### config.mk
export PLATFORM = asap7
export DESIGN_NAME = if_fetch_ctrl
export DESIGN_NICKNAME = d
export VERILOG_FILES = /design/src/rtl/if_fetch_ctrl_pkg.sv /design/src/rtl/if_fetch_ctrl_perf_cnt.sv /design/src/rtl/if_fetch_ctrl.sv
export SDC_FILE = /design/constraint.sdc
export NUM_CORES = 1
export LEC_CHECK = 0
export ABC_AREA = 0
export ABC_CLOCK_PERIOD_IN_PS = 555
export BUFFER_PORTS_ARGS = -buffer_cell BUFx2_ASAP7_75t_R
export CAP_MARGIN = 0
export CORE_MARGIN = 1
export CORE_UTILIZATION = 55
export CORNER = BC
export DETAILED_ROUTE_END_ITERATION = 7
export GPL_TIMING_DRIVEN = 1
export PLACE_DENSITY = 0.78
export SYNTH_ARGS = -nofsm -noshare
export SYNTH_HDL_FRONTEND = slang
export SYNTH_SLANG_ARGS = --single-unit
### constraint.sdc
# times in ps, capacitances in fF
create_clock -name clk -period 555 [get_ports clk]
set_clock_uncertainty 15 [all_clocks]
set_input_delay 55.5 -clock clk [delete_from_list [all_inputs] [get_ports clk]]
set_output_delay 55.5 -clock clk [all_outputs]
set_load 3 [all_outputs]
### src/rtl/if_fetch_ctrl_pkg.sv
// Shared encodings for the IF fetch controller.
// State codes, control bundle type and fixed output patterns.
package if_fetch_ctrl_pkg;

  localparam int STATE_W = 2;
  localparam int CNT_W   = 32;
  localparam int SEQ_W   = 16;

  typedef enum logic [STATE_W-1:0] {
    BOOT  = 2'd0,
    RUN   = 2'd1,
    STALL = 2'd2,
    HALT  = 2'd3
  } fstate_e;

  typedef struct packed {
    logic pc_sel;
    logic pc_we;
    logic ifid_we;
    logic ifid_flush;
    logic idex_flush;
    logic exmem_flush;
  } ctl_t;

  localparam ctl_t C_BOOT  = '{1'b0, 1'b0, 1'b0, 1'b1, 1'b1, 1'b1};
  localparam ctl_t C_FETCH = '{1'b0, 1'b1, 1'b1, 1'b0, 1'b0, 1'b0};
  localparam ctl_t C_REDIR = '{1'b1, 1'b1, 1'b1, 1'b1, 1'b1, 1'b1};
  localparam ctl_t C_STALL = '{1'b0, 1'b0, 1'b0, 1'b0, 1'b1, 1'b0};
  localparam ctl_t C_HALT  = '{1'b0, 1'b0, 1'b0, 1'b1, 1'b0, 1'b0};

endpackage

### src/rtl/if_fetch_ctrl_perf_cnt.sv
// 32-bit event counter: sync active-high clear, count on en, plain wrap.
// Ports: clk, reset, en in; count out.
module if_ctrl_perf_cnt
  import if_fetch_ctrl_pkg::*;
(
  input  logic             clk,
  input  logic             reset,
  input  logic             en,
  output logic [CNT_W-1:0] count
);

  always_ff @(posedge clk) begin
    if (reset)
      count <= '0;
    else if (en)
      count <= count + 1'b1;
  end

endmodule

### src/rtl/if_fetch_ctrl.sv
// IF-stage sequencer: PC/IF-IF enables, redirect select, pipeline flushes.
// Ports: clk, reset, branch_taken, load_use_hazard, halt_req in; controls, state, counters out.
module if_fetch_ctrl
  import if_fetch_ctrl_pkg::*;
#(
  parameter int BOOT_CYCLES  = 2,
  parameter int STALL_CYCLES = 1
) (
  input  logic        clk,
  input  logic        reset,
  input  logic        branch_taken,
  input  logic        load_use_hazard,
  input  logic        halt_req,
  output logic        pc_sel,
  output logic        pc_we,
  output logic        ifid_we,
  output logic        ifid_flush,
  output logic        idex_flush,
  output logic        exmem_flush,
  output logic        halted,
  output logic [1:0]  state_o,
  output logic [31:0] stall_count,
  output logic [31:0] flush_count
);

  localparam logic [SEQ_W-1:0] BOOT_INIT  = SEQ_W'(BOOT_CYCLES);
  localparam logic [SEQ_W-1:0] STALL_INIT = SEQ_W'(STALL_CYCLES - 1);
  // A zero boot hold skips BOOT entirely after release.
  localparam fstate_e RST_ST = (BOOT_CYCLES == 0) ? RUN : BOOT;

  fstate_e          state, state_nx;
  logic [SEQ_W-1:0] boot_cnt, boot_nx;
  logic [SEQ_W-1:0] stl_cnt, stl_nx;
  logic             stall_inc, flush_inc;
  ctl_t             ctl;

  always_ff @(posedge clk) begin
    if (reset) begin
      state    <= RST_ST;
      boot_cnt <= BOOT_INIT;
      stl_cnt  <= '0;
    end else begin
      state    <= state_nx;
      boot_cnt <= boot_nx;
      stl_cnt  <= stl_nx;
    end
  end

  always_comb begin
    state_nx  = state;
    boot_nx   = boot_cnt;
    stl_nx    = stl_cnt;
    stall_inc = 1'b0;
    flush_inc = 1'b0;
    case (state)
      BOOT: begin
        if (boot_cnt <= SEQ_W'(1))
          state_nx = RUN;
        else
          boot_nx = boot_cnt - SEQ_W'(1);
      end
      RUN: begin
        if (branch_taken) begin
          flush_inc = 1'b1;
        end else if (load_use_hazard) begin
          stall_inc = 1'b1;
          if (STALL_CYCLES > 1) begin
            state_nx = STALL;
            stl_nx   = STALL_INIT;
          end
        end else if (halt_req) begin
          state_nx = HALT;
        end
      end
      STALL: begin
        if (branch_taken) begin
          flush_inc = 1'b1;
          state_nx  = RUN;
        end else begin
          stall_inc = 1'b1;
          if (stl_cnt <= SEQ_W'(1))
            state_nx = RUN;
          else
            stl_nx = stl_cnt - SEQ_W'(1);
        end
      end
      HALT: begin
        // A redirect while halted is taken but the halt persists.
        if (branch_taken)
          flush_inc = 1'b1;
        else if (!halt_req)
          state_nx = RUN;
      end
      default: state_nx = BOOT;
    endcase
  end

  always_comb begin
    ctl = C_BOOT;
    if (!reset) begin
      case (state)
        BOOT:  ctl = C_BOOT;
        RUN: begin
          if (branch_taken)
            ctl = C_REDIR;
          else if (load_use_hazard)
            ctl = C_STALL;
          else
            ctl = C_FETCH;
        end
        STALL: ctl = branch_taken ? C_REDIR : C_STALL;
        HALT:  ctl = branch_taken ? C_REDIR : C_HALT;
        default: ctl = C_BOOT;
      endcase
    end
  end

  assign pc_sel      = ctl.pc_sel;
  assign pc_we       = ctl.pc_we;
  assign ifid_we     = ctl.ifid_we;
  assign ifid_flush  = ctl.ifid_flush;
  assign idex_flush  = ctl.idex_flush;
  assign exmem_flush = ctl.exmem_flush;
  assign halted      = (state == HALT);
  assign state_o     = state;

  if_ctrl_perf_cnt u_stall_cnt (
    .clk   (clk),
    .reset (reset),
    .en    (stall_inc & ~reset),
    .count (stall_count)
  );

  if_ctrl_perf_cnt u_flush_cnt (
    .clk   (clk),
    .reset (reset),
    .en    (flush_inc & ~reset),
    .count (flush_count)
  );

endmodule

==> results of run 1 <==
[final timing paths]
check / start / to / slack (ps)
max: state_o[1]$_SDFFE_PP0P_ / u_stall_cnt.count[19]$_SDFFE_PP0P_ / 256
min: boot_cnt[15]$_SDFFE_PP0P_ / boot_cnt[15]$_SDFFE_PP0P_ / 24
max reg2reg: state_o[1]$_SDFFE_PP0P_ / u_stall_cnt.count[19]$_SDFFE_PP0P_ / 256
min reg2reg: boot_cnt[15]$_SDFFE_PP0P_ / boot_cnt[15]$_SDFFE_PP0P_ / 24
[cell usage after synthesis, types with 2 or more instances]
cell	n
OR3x4	3
OAI21x1	17
XOR2x2	5
AO211x2	2
NOR2x1	20
AOI21x1	14
AND5x1	5
NOR3x1	8
AO21x1	17
AND4x1	15
AO31x2	7
BUFx3	5
OA211x2	5
BUFx2	24
XNOR2x2	30
AND3x1	39
AOI211x1	4
OR5x1	23
DFFHQNx1	98
OR3x1	33
OR4x2	2
BUFx6f	3
INVx1	89
AND2x2	41
OA31x2	6
NAND2x1	26
OA21x2	12
OR2x2	19
OR4x1	39
AO21x2	2
[flip-flops by register name, summed over array words and instances (netlist names)]
signal / flops
stl_cnt: 16
state_o: 2
u_stall_cnt.count: 32
u_flush_cnt.count: 32
boot_cnt: 16
[stage by stage]
step | instances | setup WS (ps) | hold slack, ps | area, um2 | total power, uW
finish | 769 | 256 | 23.6 | 86.8 | 573
global route | 769 | 250 | 23.0 | 86.8 | 587
CTS | 769 | 261 | 23.5 | 86.8 | 575
detailed placement | 753 | 235 | 22.8 | 84.6 | 398
global placement | 753 | 240 | 22.9 | 84.6 | 397
floorplan | 619 | 312 | 21.7 | 79.0 | 388
[logic make-up after synthesis]
kind of cell / synth area share
xor gates and xnor gates: 0.0733
and+or+nand+nor: 0.338
buffers and inverters: 0.0847
DFF: 0.362
AOI/OAI and AO/OA: 0.142
[layout by cell type (no fill, tap or decap), types with 23 or more instances in the layout]
master	n
DFFHQNx1	98
INVx1	89
BUFx2	78
AND2x2	41
OR4x1	39
AND3x1	39
OR3x1	33
XNOR2x2	30
NAND2x1	26
OR5x1	23
[layout make-up]
class                   instances  share of cell area
clock buffers                  14              0.0232
clock inverters                 2             0.00168
flip-flops and latches         98               0.329
well taps                      88              0.0296
repair buffers                 79              0.0667
multi-input cells             398               0.504
inverters                      90              0.0455
[power groups by stage]
stage | combinational (uW) | sequential (uW) | clock (uW)
3_3_place_gp | 96.2 | 301 | 0
3_5_place_dp | 96.9 | 301 | 0
4_1_cts | 97.2 | 290 | 188
2_1_floorplan | 94.6 | 294 | 0
5_1_grt | 101 | 291 | 195
6_report | 97.1 | 290 | 186
[per-layer routing]
layer / share of wire / wire length, um / vias up
M1: - / - / 2241
M2: 0.40 / 571 / 3067
M3: 0.48 / 689 / 287
M4: 0.079 / 113 / 58
M5: 0.036 / 51 / 0
M6: 0 / 0 / 0
M7: 0 / 0 / -
[critical path, cell delays in order, from the launching register on]
cell      delay, ps
DFFHQNx1         67
AND2x2           32
NAND2x1          26
AOI211x1         89
AND5x1           47
OA21x2           17
==> out/qor.txt, run 1 <==
Worst setup EP type - register
Data arrival, critical path - 333 ps
top cells by area in the synthesized netlist - DFFHQNx1 (36%), XNOR2x2 (6.1%), OR4x1 (5.0%), INVx1 (4.9%), AND2x2 (4.5%)
post-CTS setup buffer count - 0
# fillers - 753
dominant synthesized flop cell - DFFHQNx1
fmax - 3.34 GHz
DRC viols - 0
HPWL after DPL - 1030 um
Setup-failing EPs final - 0
Detailed Route Iter0 Violations - 150
aggregate global-route resource usage - 0.0896
Hold Fails Final Rpt - 0
power share of the clock group - 0.325
sw frac - 0.271
Routed Antenna Nets - 0
fin crit period - 299 ps
Finished Core Util - 0.612
Critical Path Source Type - register
Root Driver - BUFx4
max-slew violation count - 0
routed vias - 5653
placer congestion estimate - 0.542
vias in the first global route - 5280
Netlist cell types - 36
Pre-antenna DRT Iters - 3
Cells after Synth - 619
Die W - 14.0 um
pwr dens - 6610 nW/um2
Routed Wire Length - 1430 um
Max Buffers Root-to-Sink - 2
Rows - 44
Leak - 0.0556 uW
CTS H-tree lvls - 3
Worst slew margin - 0.475
most used routing layer in global routing - M2
Final nets - 681
drt wl/cell - 1.85 um
flops & latches, synth - 98
DIE AREA - 196 um2
largest net degree at the start of global routing - 44
CTS tree - built
Core Box Area - 142 um2
n_diodes - 0
Ys Warns - 1
Ports - 78
Logic pwr share - 0.169
Yosys top cell area share - 0.362
first-pass GRT wire length - 2330 um
Tcrit/Tclk final - 0.539
Syn Nets - 624
vias per cell - 7.35
Port Buffers - 77
MaxCap Viol Count - 0
Clock Latency Late Sink - 49 ps
multi-input logic area - 43.7 um2
area growth from synthesis to layout - 9.84%
M2 Usage GRT - 0.205
R2R depth - 5
CTS Buf Count - 9
Fin Setup TNS - 0 ps
die height - 14.0 um
Post-CTS Hold Fix Bufs - 0
Worst-Margin Slew - 168 ps
Worst Hold Class - register to register
post-CTS resize count - 0
net load switching power - 156 uW
register area - 28.6 um2
WHS Path Cells - 1
register area share after synthesis - 0.362
layout cell share with drive strength beyond 1 - 0.341
GR Util M3 - 0.176
crit path max fanout - 16
M4 GRT Util - 0.0208
total gr overflow - 0
unrepaired setup endpoints after global routing - false
share of power burned in registers - 0.506
syn avg cell area - 0.128 um2
WP data required - 589 ps
critical path class - register to register
Sink Count - 98
Syn Std Cell Area - 79.0 um2
cell-internal power - 418 uW
Reg clk slew, reported paths - 22 ps
status - completed
Post-synth ARST share - 0
area leader, netlist - DFFHQNx1
Starting Density - 0.557
maximum vdd ir drop - 0.00197 V
No activity file was read; power rests on OpenSTA's default activity.
==> run 2: changes to the inputs <==
--- a/config.mk
+++ b/config.mk
@@ -5,12 +5,12 @@
 export SDC_FILE = /design/constraint.sdc
 export NUM_CORES = 1
 export LEC_CHECK = 0
-export ABC_AREA = 0
-export ABC_CLOCK_PERIOD_IN_PS = 555
+export ABC_AREA = 1
+export ABC_CLOCK_PERIOD_IN_PS = 270
 export BUFFER_PORTS_ARGS = -buffer_cell BUFx2_ASAP7_75t_R
 export CAP_MARGIN = 0
 export CORE_MARGIN = 1
-export CORE_UTILIZATION = 55
+export CORE_UTILIZATION = 53
 export CORNER = BC
 export DETAILED_ROUTE_END_ITERATION = 7
 export GPL_TIMING_DRIVEN = 1
==> constraint.sdc (replaced) <==
# times in ps, capacitances in fF
create_clock -name clk -period 270 [get_ports clk]
set_clock_uncertainty 15 [all_clocks]
set_input_delay 27 -clock clk [delete_from_list [all_inputs] [get_ports clk]]
set_output_delay 27 -clock clk [all_outputs]
set_load 3 [all_outputs]
==> run 2 against run 1 <==
Via count increased by 5.0%; critical path depth stayed put; synthesized area up 6.5%; critical path type is now register to primary output; synthesized cell count increased by 15%; clock-buffer cell count up 2; die area grew 9.0%; cell count increased by 15%.
==> out/qor.txt, run 2 <==
Routed Wire Length - 1540 um
Fin Setup TNS - 0 ps
WP data required - 228 ps
complex-gate fraction of the synthesized area - 0.190
Netlist cell types - 31
most common cell after layout, fill and taps aside - INVx1
Starting Density - 0.541
total gr overflow - 0
flops & latches, synth - 98
area growth from synthesis to layout - 11.0%
drt wl/cell - 1.74 um
Syn Nets - 716
crit path max fanout - 9
Worst slew margin - 0.696
Tcrit/Tclk final - 0.947
first-pass GRT wire length - 2540 um
syn avg cell area - 0.118 um2
post-synthesis xor/xnor area fraction - 0
Die W - 14.6 um
routed length on M2 - 584 um
register area share after synthesis - 0.340
Worst Hold Class - input pin to register
Detailed Route Iter0 Violations - 104
# fillers - 852
top-count cell post-synth - INVx1
Post-CTS Hold Fix Bufs - 2
layout cell share with drive strength beyond 1 - 0.241
Hold Fails Final Rpt - 0
DRC viols - 0
fin crit period - 256 ps
Setup-failing EPs final - 0
CTS Buf Count - 9
Top Registers - u_flush_cnt.count (32), u_stall_cnt.count (32)
M4 WL - 145 um
Critical Path Source Type - register
largest family of logic cells by synthesized area - simple AND/OR/NAND/NOR gates
post-CTS resize count - 0
vias per cell - 6.71
unrepaired setup endpoints after global routing - false
WHS Path Cells - 4
Ports - 78
Routed Antenna Nets - 0
vias in the first global route - 5794
WL M3 - 763 um
Cells after Synth - 711
CTS H-tree lvls - 3
Commonest cells post-synth - INVx1 (109), DFFHQNx1 (98), NOR2x1 (95), NAND2x1 (89), AND3x1 (51)
Root Driver - BUFx4
Fin Hold WS - 7.73 ps
aggregate global-route resource usage - 0.0905
Ys Warns - 1
dominant synthesized flop cell - DFFHQNx1
maximum vdd ir drop - 0.00609 V
placer congestion estimate - 0.551
die height - 14.6 um
DIE AREA - 213 um2
HPWL after DPL - 1210 um
Leak - 0.0557 uW
largest net degree at the start of global routing - 38
top cells by area in the synthesized netlist - DFFHQNx1 (34%), NOR2x1 (9.9%), NAND2x1 (9.3%), AOI21x1 (6.2%), OAI21x1 (5.8%)
post-synthesis simple-gate area fraction - 0.390
Final nets - 793
Core Box Area - 156 um2
Yosys top cell area share - 0.340
Data arrival, critical path - 214 ps
pwr dens - 15700 nW/um2
routed vias - 5934
R2R depth - 8
n_diodes - 0
max-slew violation count - 0
fmax - 3.91 GHz
commonest cells after routing, fill and taps aside - INVx1 (108), DFFHQNx1 (98), NOR2x1 (95), NAND2x1 (89), BUFx2 (81)
status - completed
Post-synth ARST share - 0
critical path class - register to primary output
Sink Count - 98
Worst setup EP type - primary output
post-synthesis adder-cell area fraction - 0
Max Buffers Root-to-Sink - 2
Port Buffers - 77
Top Layer Used - M5
area leader, netlist - DFFHQNx1
CTS tree - built
Worst-Margin Slew - 97.2 ps
Pre-antenna DRT Iters - 3
Clock Latency Late Sink - 49 ps
post-CTS setup buffer count - 0
MaxCap Viol Count - 0
Syn Std Cell Area - 84.1 um2
Rows - 46
Reg clk slew, reported paths - 21 ps
Finished Core Util - 0.600
run 2: cell count changes in the layout (fill, tap and decap cells not counted), sizes merged, moves of 31 or more:
cell / previous run / this run
OR3: 36 / 1
NOR2: 20 / 99
OR4: 41 / 8
NAND2: 26 / 94
XNOR2: 31 / 0
AOI21: 14 / 45
run 2: final cells by class:
type / count / area (um2) / share of cell area
clock buffers: 16 / 1.88 / 0.0201
inverters: 113 / 5.10 / 0.0547
multi-input cells: 481 / 48.8 / 0.522
flip-flops and latches: 98 / 28.6 / 0.306
well taps: 92 / 2.68 / 0.0287
repair buffers: 85 / 6.34 / 0.0679
run 2: logic make-up after synthesis:
kind of cell / count (synthesis)
flops: 98
simple gates: 338
buf+inv: 132
compound gates: 143
run 2: path summary, 6_finish.rpt:
| kind | startpoint | end | slack (ps) |
|---|---|---|---|
| worst max-delay path | state_o[1]$_SDFFE_PP0P_ | ifid_we | 14 |
| worst min-delay path | load_use_hazard | u_stall_cnt.count[4]$_SDFFE_PP0P_ | 8 |
| worst max register to register | state_o[1]$_SDFFE_PP0P_ | u_stall_cnt.count[17]$_SDFFE_PP0P_ | 19 |
| worst min register to register | boot_cnt[15]$_SDFFE_PP0P_ | boot_cnt[15]$_SDFFE_PP0P_ | 20 |
run 2: per-layer routing:
metal  GRT usage  vias to the layer above
M1             -                     2428
M2         0.200                     3164
M3         0.183                      287
M4        0.0271                       55
M5        0.0283                        0
M6             0                        0
M7             0                        -
run 2: critical path, cell delays in order (launching register included):
cell	delay (ps)
DFFHQNx1	58
AOI21x1	23
NAND2x2	28
INVx6	13
AO21x1	22
BUFx2	19
run 2: report_power, final:
| part | total [uW] | internal, uW | switching, uW |
|---|---|---|---|
| logic | 442 | 167 | 275 |
| clock network | 346 | 166 | 181 |
| registers | 674 | 626 | 48.1 |
| total | 1460 | 959 | 504 |
run 2: per-stage QoR:
stage	setup slack (ps)	cell area, um2	power [uW]	instances
6_report	14.4	93.4	1460	885
5_1_grt	7.02	93.4	1510	885
4_1_cts	13.1	93.4	1470	885
3_5_place_dp	17.6	91.3	1140	867
3_3_place_gp	24.0	91.3	1130	867
2_1_floorplan	44.0	84.1	1090	711
==> run 3: changes to the inputs <==
--- a/config.mk
+++ b/config.mk
@@ -6,15 +6,17 @@
 export NUM_CORES = 1
 export LEC_CHECK = 0
 export ABC_AREA = 1
-export ABC_CLOCK_PERIOD_IN_PS = 270
+export ABC_CLOCK_PERIOD_IN_PS = 290
 export BUFFER_PORTS_ARGS = -buffer_cell BUFx2_ASAP7_75t_R
 export CAP_MARGIN = 0
+export CELL_PAD_IN_SITES_DETAIL_PLACEMENT = 0
+export CELL_PAD_IN_SITES_GLOBAL_PLACEMENT = 1
 export CORE_MARGIN = 1
-export CORE_UTILIZATION = 53
+export CORE_UTILIZATION = 46
 export CORNER = BC
 export DETAILED_ROUTE_END_ITERATION = 7
 export GPL_TIMING_DRIVEN = 1
-export PLACE_DENSITY = 0.78
+export PLACE_DENSITY_LB_ADDON = 0.1
 export SYNTH_ARGS = -nofsm -noshare
 export SYNTH_HDL_FRONTEND = slang
 export SYNTH_SLANG_ARGS = --single-unit
==> constraint.sdc (replaced) <==
# times in ps, capacitances in fF
create_clock -name clk -period 290 [get_ports clk]
set_clock_uncertainty 15 [all_clocks]
set_input_delay 29 -clock clk [delete_from_list [all_inputs] [get_ports clk]]
set_output_delay 29 -clock clk [all_outputs]
set_load 3 [all_outputs]
==> run 3 against run 2 <==
Via count decreased by 1.2%; first-iteration DRC count increased by 4.8%; clock power increased by 11%; die area increased by 13%; register-to-register slack improved by 20 ps; sequential power decreased by 6.8%; critical path depth unchanged; clock-buffer cell count decreased by 1; cell count increased by 0.56%; flip-flop and latch count unchanged; sequential share of layout area decreased by 0.19 points; non-clock buffer count decreased by 1; critical path type unchanged; largest cell class unchanged; largest power group unchanged.
==> out/qor.txt, run 3 (synthesis results as in run 2) <==
Worst slew margin - 0.699
Pre-antenna DRT Iters - 3
unrepaired setup endpoints after global routing - false
# fillers - 1005
CTS tree - built
R2R depth - 8
max-slew violation count - 0
Top Registers - u_flush_cnt.count (32), u_stall_cnt.count (32)
Ports - 78
status - completed
first element of the critical path - state_o[1]$_SDFFE_PP0P_
routed vias - 5863
WP data required - 246 ps
aggregate global-route resource usage - 0.0812
post-CTS resize count - 0
critical path class - register to primary output
DRC viols - 0
Routed Wire Length - 1560 um
r2r setup slk - 39 ps
Max Buffers Root-to-Sink - 2
Reg clk slew, reported paths - 21 ps
Hold Fails Final Rpt - 0
largest net degree at the start of global routing - 36
Final nets - 792
Finished Core Util - 0.528
n_diodes - 0
Leak - 0.0562 uW
Setup-failing EPs final - 0
Tcrit/Tclk final - 0.885
RR Startpoint - state_o[1]$_SDFFE_PP0P_
Worst setup EP type - primary output
non-filler cells in the finished layout - 890
pwr dens - 15100 nW/um2
Worst Hold Class - input pin to register
commonest cells after routing, fill and taps aside - INVx1 (108), DFFHQNx1 (98), NOR2x1 (95), NAND2x1 (89), BUFx2 (78)
Fin Setup TNS - 0 ps
fin worst setup slack - 33.4 ps
CTS H-tree lvls - 3
first-pass GRT wire length - 2610 um
Routed Antenna Nets - 0
MaxCap Viol Count - 0
vias per cell - 6.59
Root Driver - BUFx4
fmax - 3.90 GHz
CTS Buf Count - 9
Fin Hold WS - 3.63 ps
Core Box Area - 178 um2
Port Buffers - 77
WHS Path Cells - 3
DIE AREA - 241 um2
Detailed Route Iter0 Violations - 109
placed insts - 873
most common cell after layout, fill and taps aside - INVx1
Sink Count - 98
area growth from synthesis to layout - 11.6%
vias in the first global route - 5576
HPWL after DPL - 1240 um
Data arrival, critical path - 213 ps
Rows - 49
fin crit period - 257 ps
layout cell share with drive strength beyond 1 - 0.240
placer congestion estimate - 0.543
maximum vdd ir drop - 0.00436 V
Die W - 15.5 um
Starting Density - 0.473
multi-input logic area - 48.8 um2
Clock Latency Late Sink - 50 ps
total gr overflow - 0
Critical Path Source Type - register
worst r2r dst - u_stall_cnt.count[17]$_SDFFE_PP0P_
register area - 28.6 um2
worst slack, placed - 37.2 ps
drt wl/cell - 1.75 um
die height - 15.5 um
hold path start - branch_taken
Hold Path End - u_flush_cnt.count[0]$_SDFFE_PP0P_
crit path max fanout - 9
Worst-Margin Slew - 96.3 ps
==> run 3: cell count changes in the layout (fill, tap and decap cells not counted) <==
cell    previous run  this run
BUFx4f             3         2
INVx3              0         1
BUFx2             81        78
BUFx12             2         3
BUFx24             0         1
==> run 3: per-stage QoR <==
step                      power [uW]  instance area (um2)
after global routing            1470                 93.9
after detailed placement        1060                 91.5
after CTS                       1430                 93.9
final                           1420                 93.9
after global placement          1060                 91.5
after floorplan                 1020                 84.1
==> run 3: final cells by class <==
class                   count  area share
flip-flops and latches     98       0.304
inverters                 113      0.0543
well taps                  98      0.0304
clock buffers              15      0.0244
clock inverters             1    0.000776
repair buffers             84      0.0667
multi-input cells         481       0.519
==> run 3: worst max-delay path: stages (launching register included) <==
cell and delay [ps]:
DFFHQNx1 57, AOI21x1 22, NAND2x2 28, INVx6 13, AO21x1 21, BUFx2 19
==> run 3: worst max-delay path by stage <==
stage               slack, ps  depth (start not counted)                                  to
floorplan                  64                          8            stl_cnt[13]$_SDFFE_PP0P_
detailed placement         37                          8  u_stall_cnt.count[17]$_SDFFE_PP0P_
CTS                        29                          5                             ifid_we
global placement           43                          8  u_stall_cnt.count[17]$_SDFFE_PP0P_
finish                     33                          5                               pc_we
global route               20                          5                             ifid_we
==> run 3: what timing repair did <==
item / in CTS / in global routing
hold buffers: 1 / 0
hold endpoints to repair: 1 / 0
setup buffers: 0 / 0
==> run 3: where the power goes <==
group	internal (uW)	leakage, uW	switching (uW)
Sequential	583	0.0161	45.3
Combinational	155	0.0380	256
Clock	208	0.00205	175
==> run 3: metal layers <==
metal  vias to the layer above  track usage  routed length [um]
M7                           -            0                   0
M2                        3162        0.189                 658
M1                        2427            -                   -
M4                          52       0.0205                  91
M5                           0       0.0226                  42
M6                           0            0                   0
M3                         222        0.162                 766
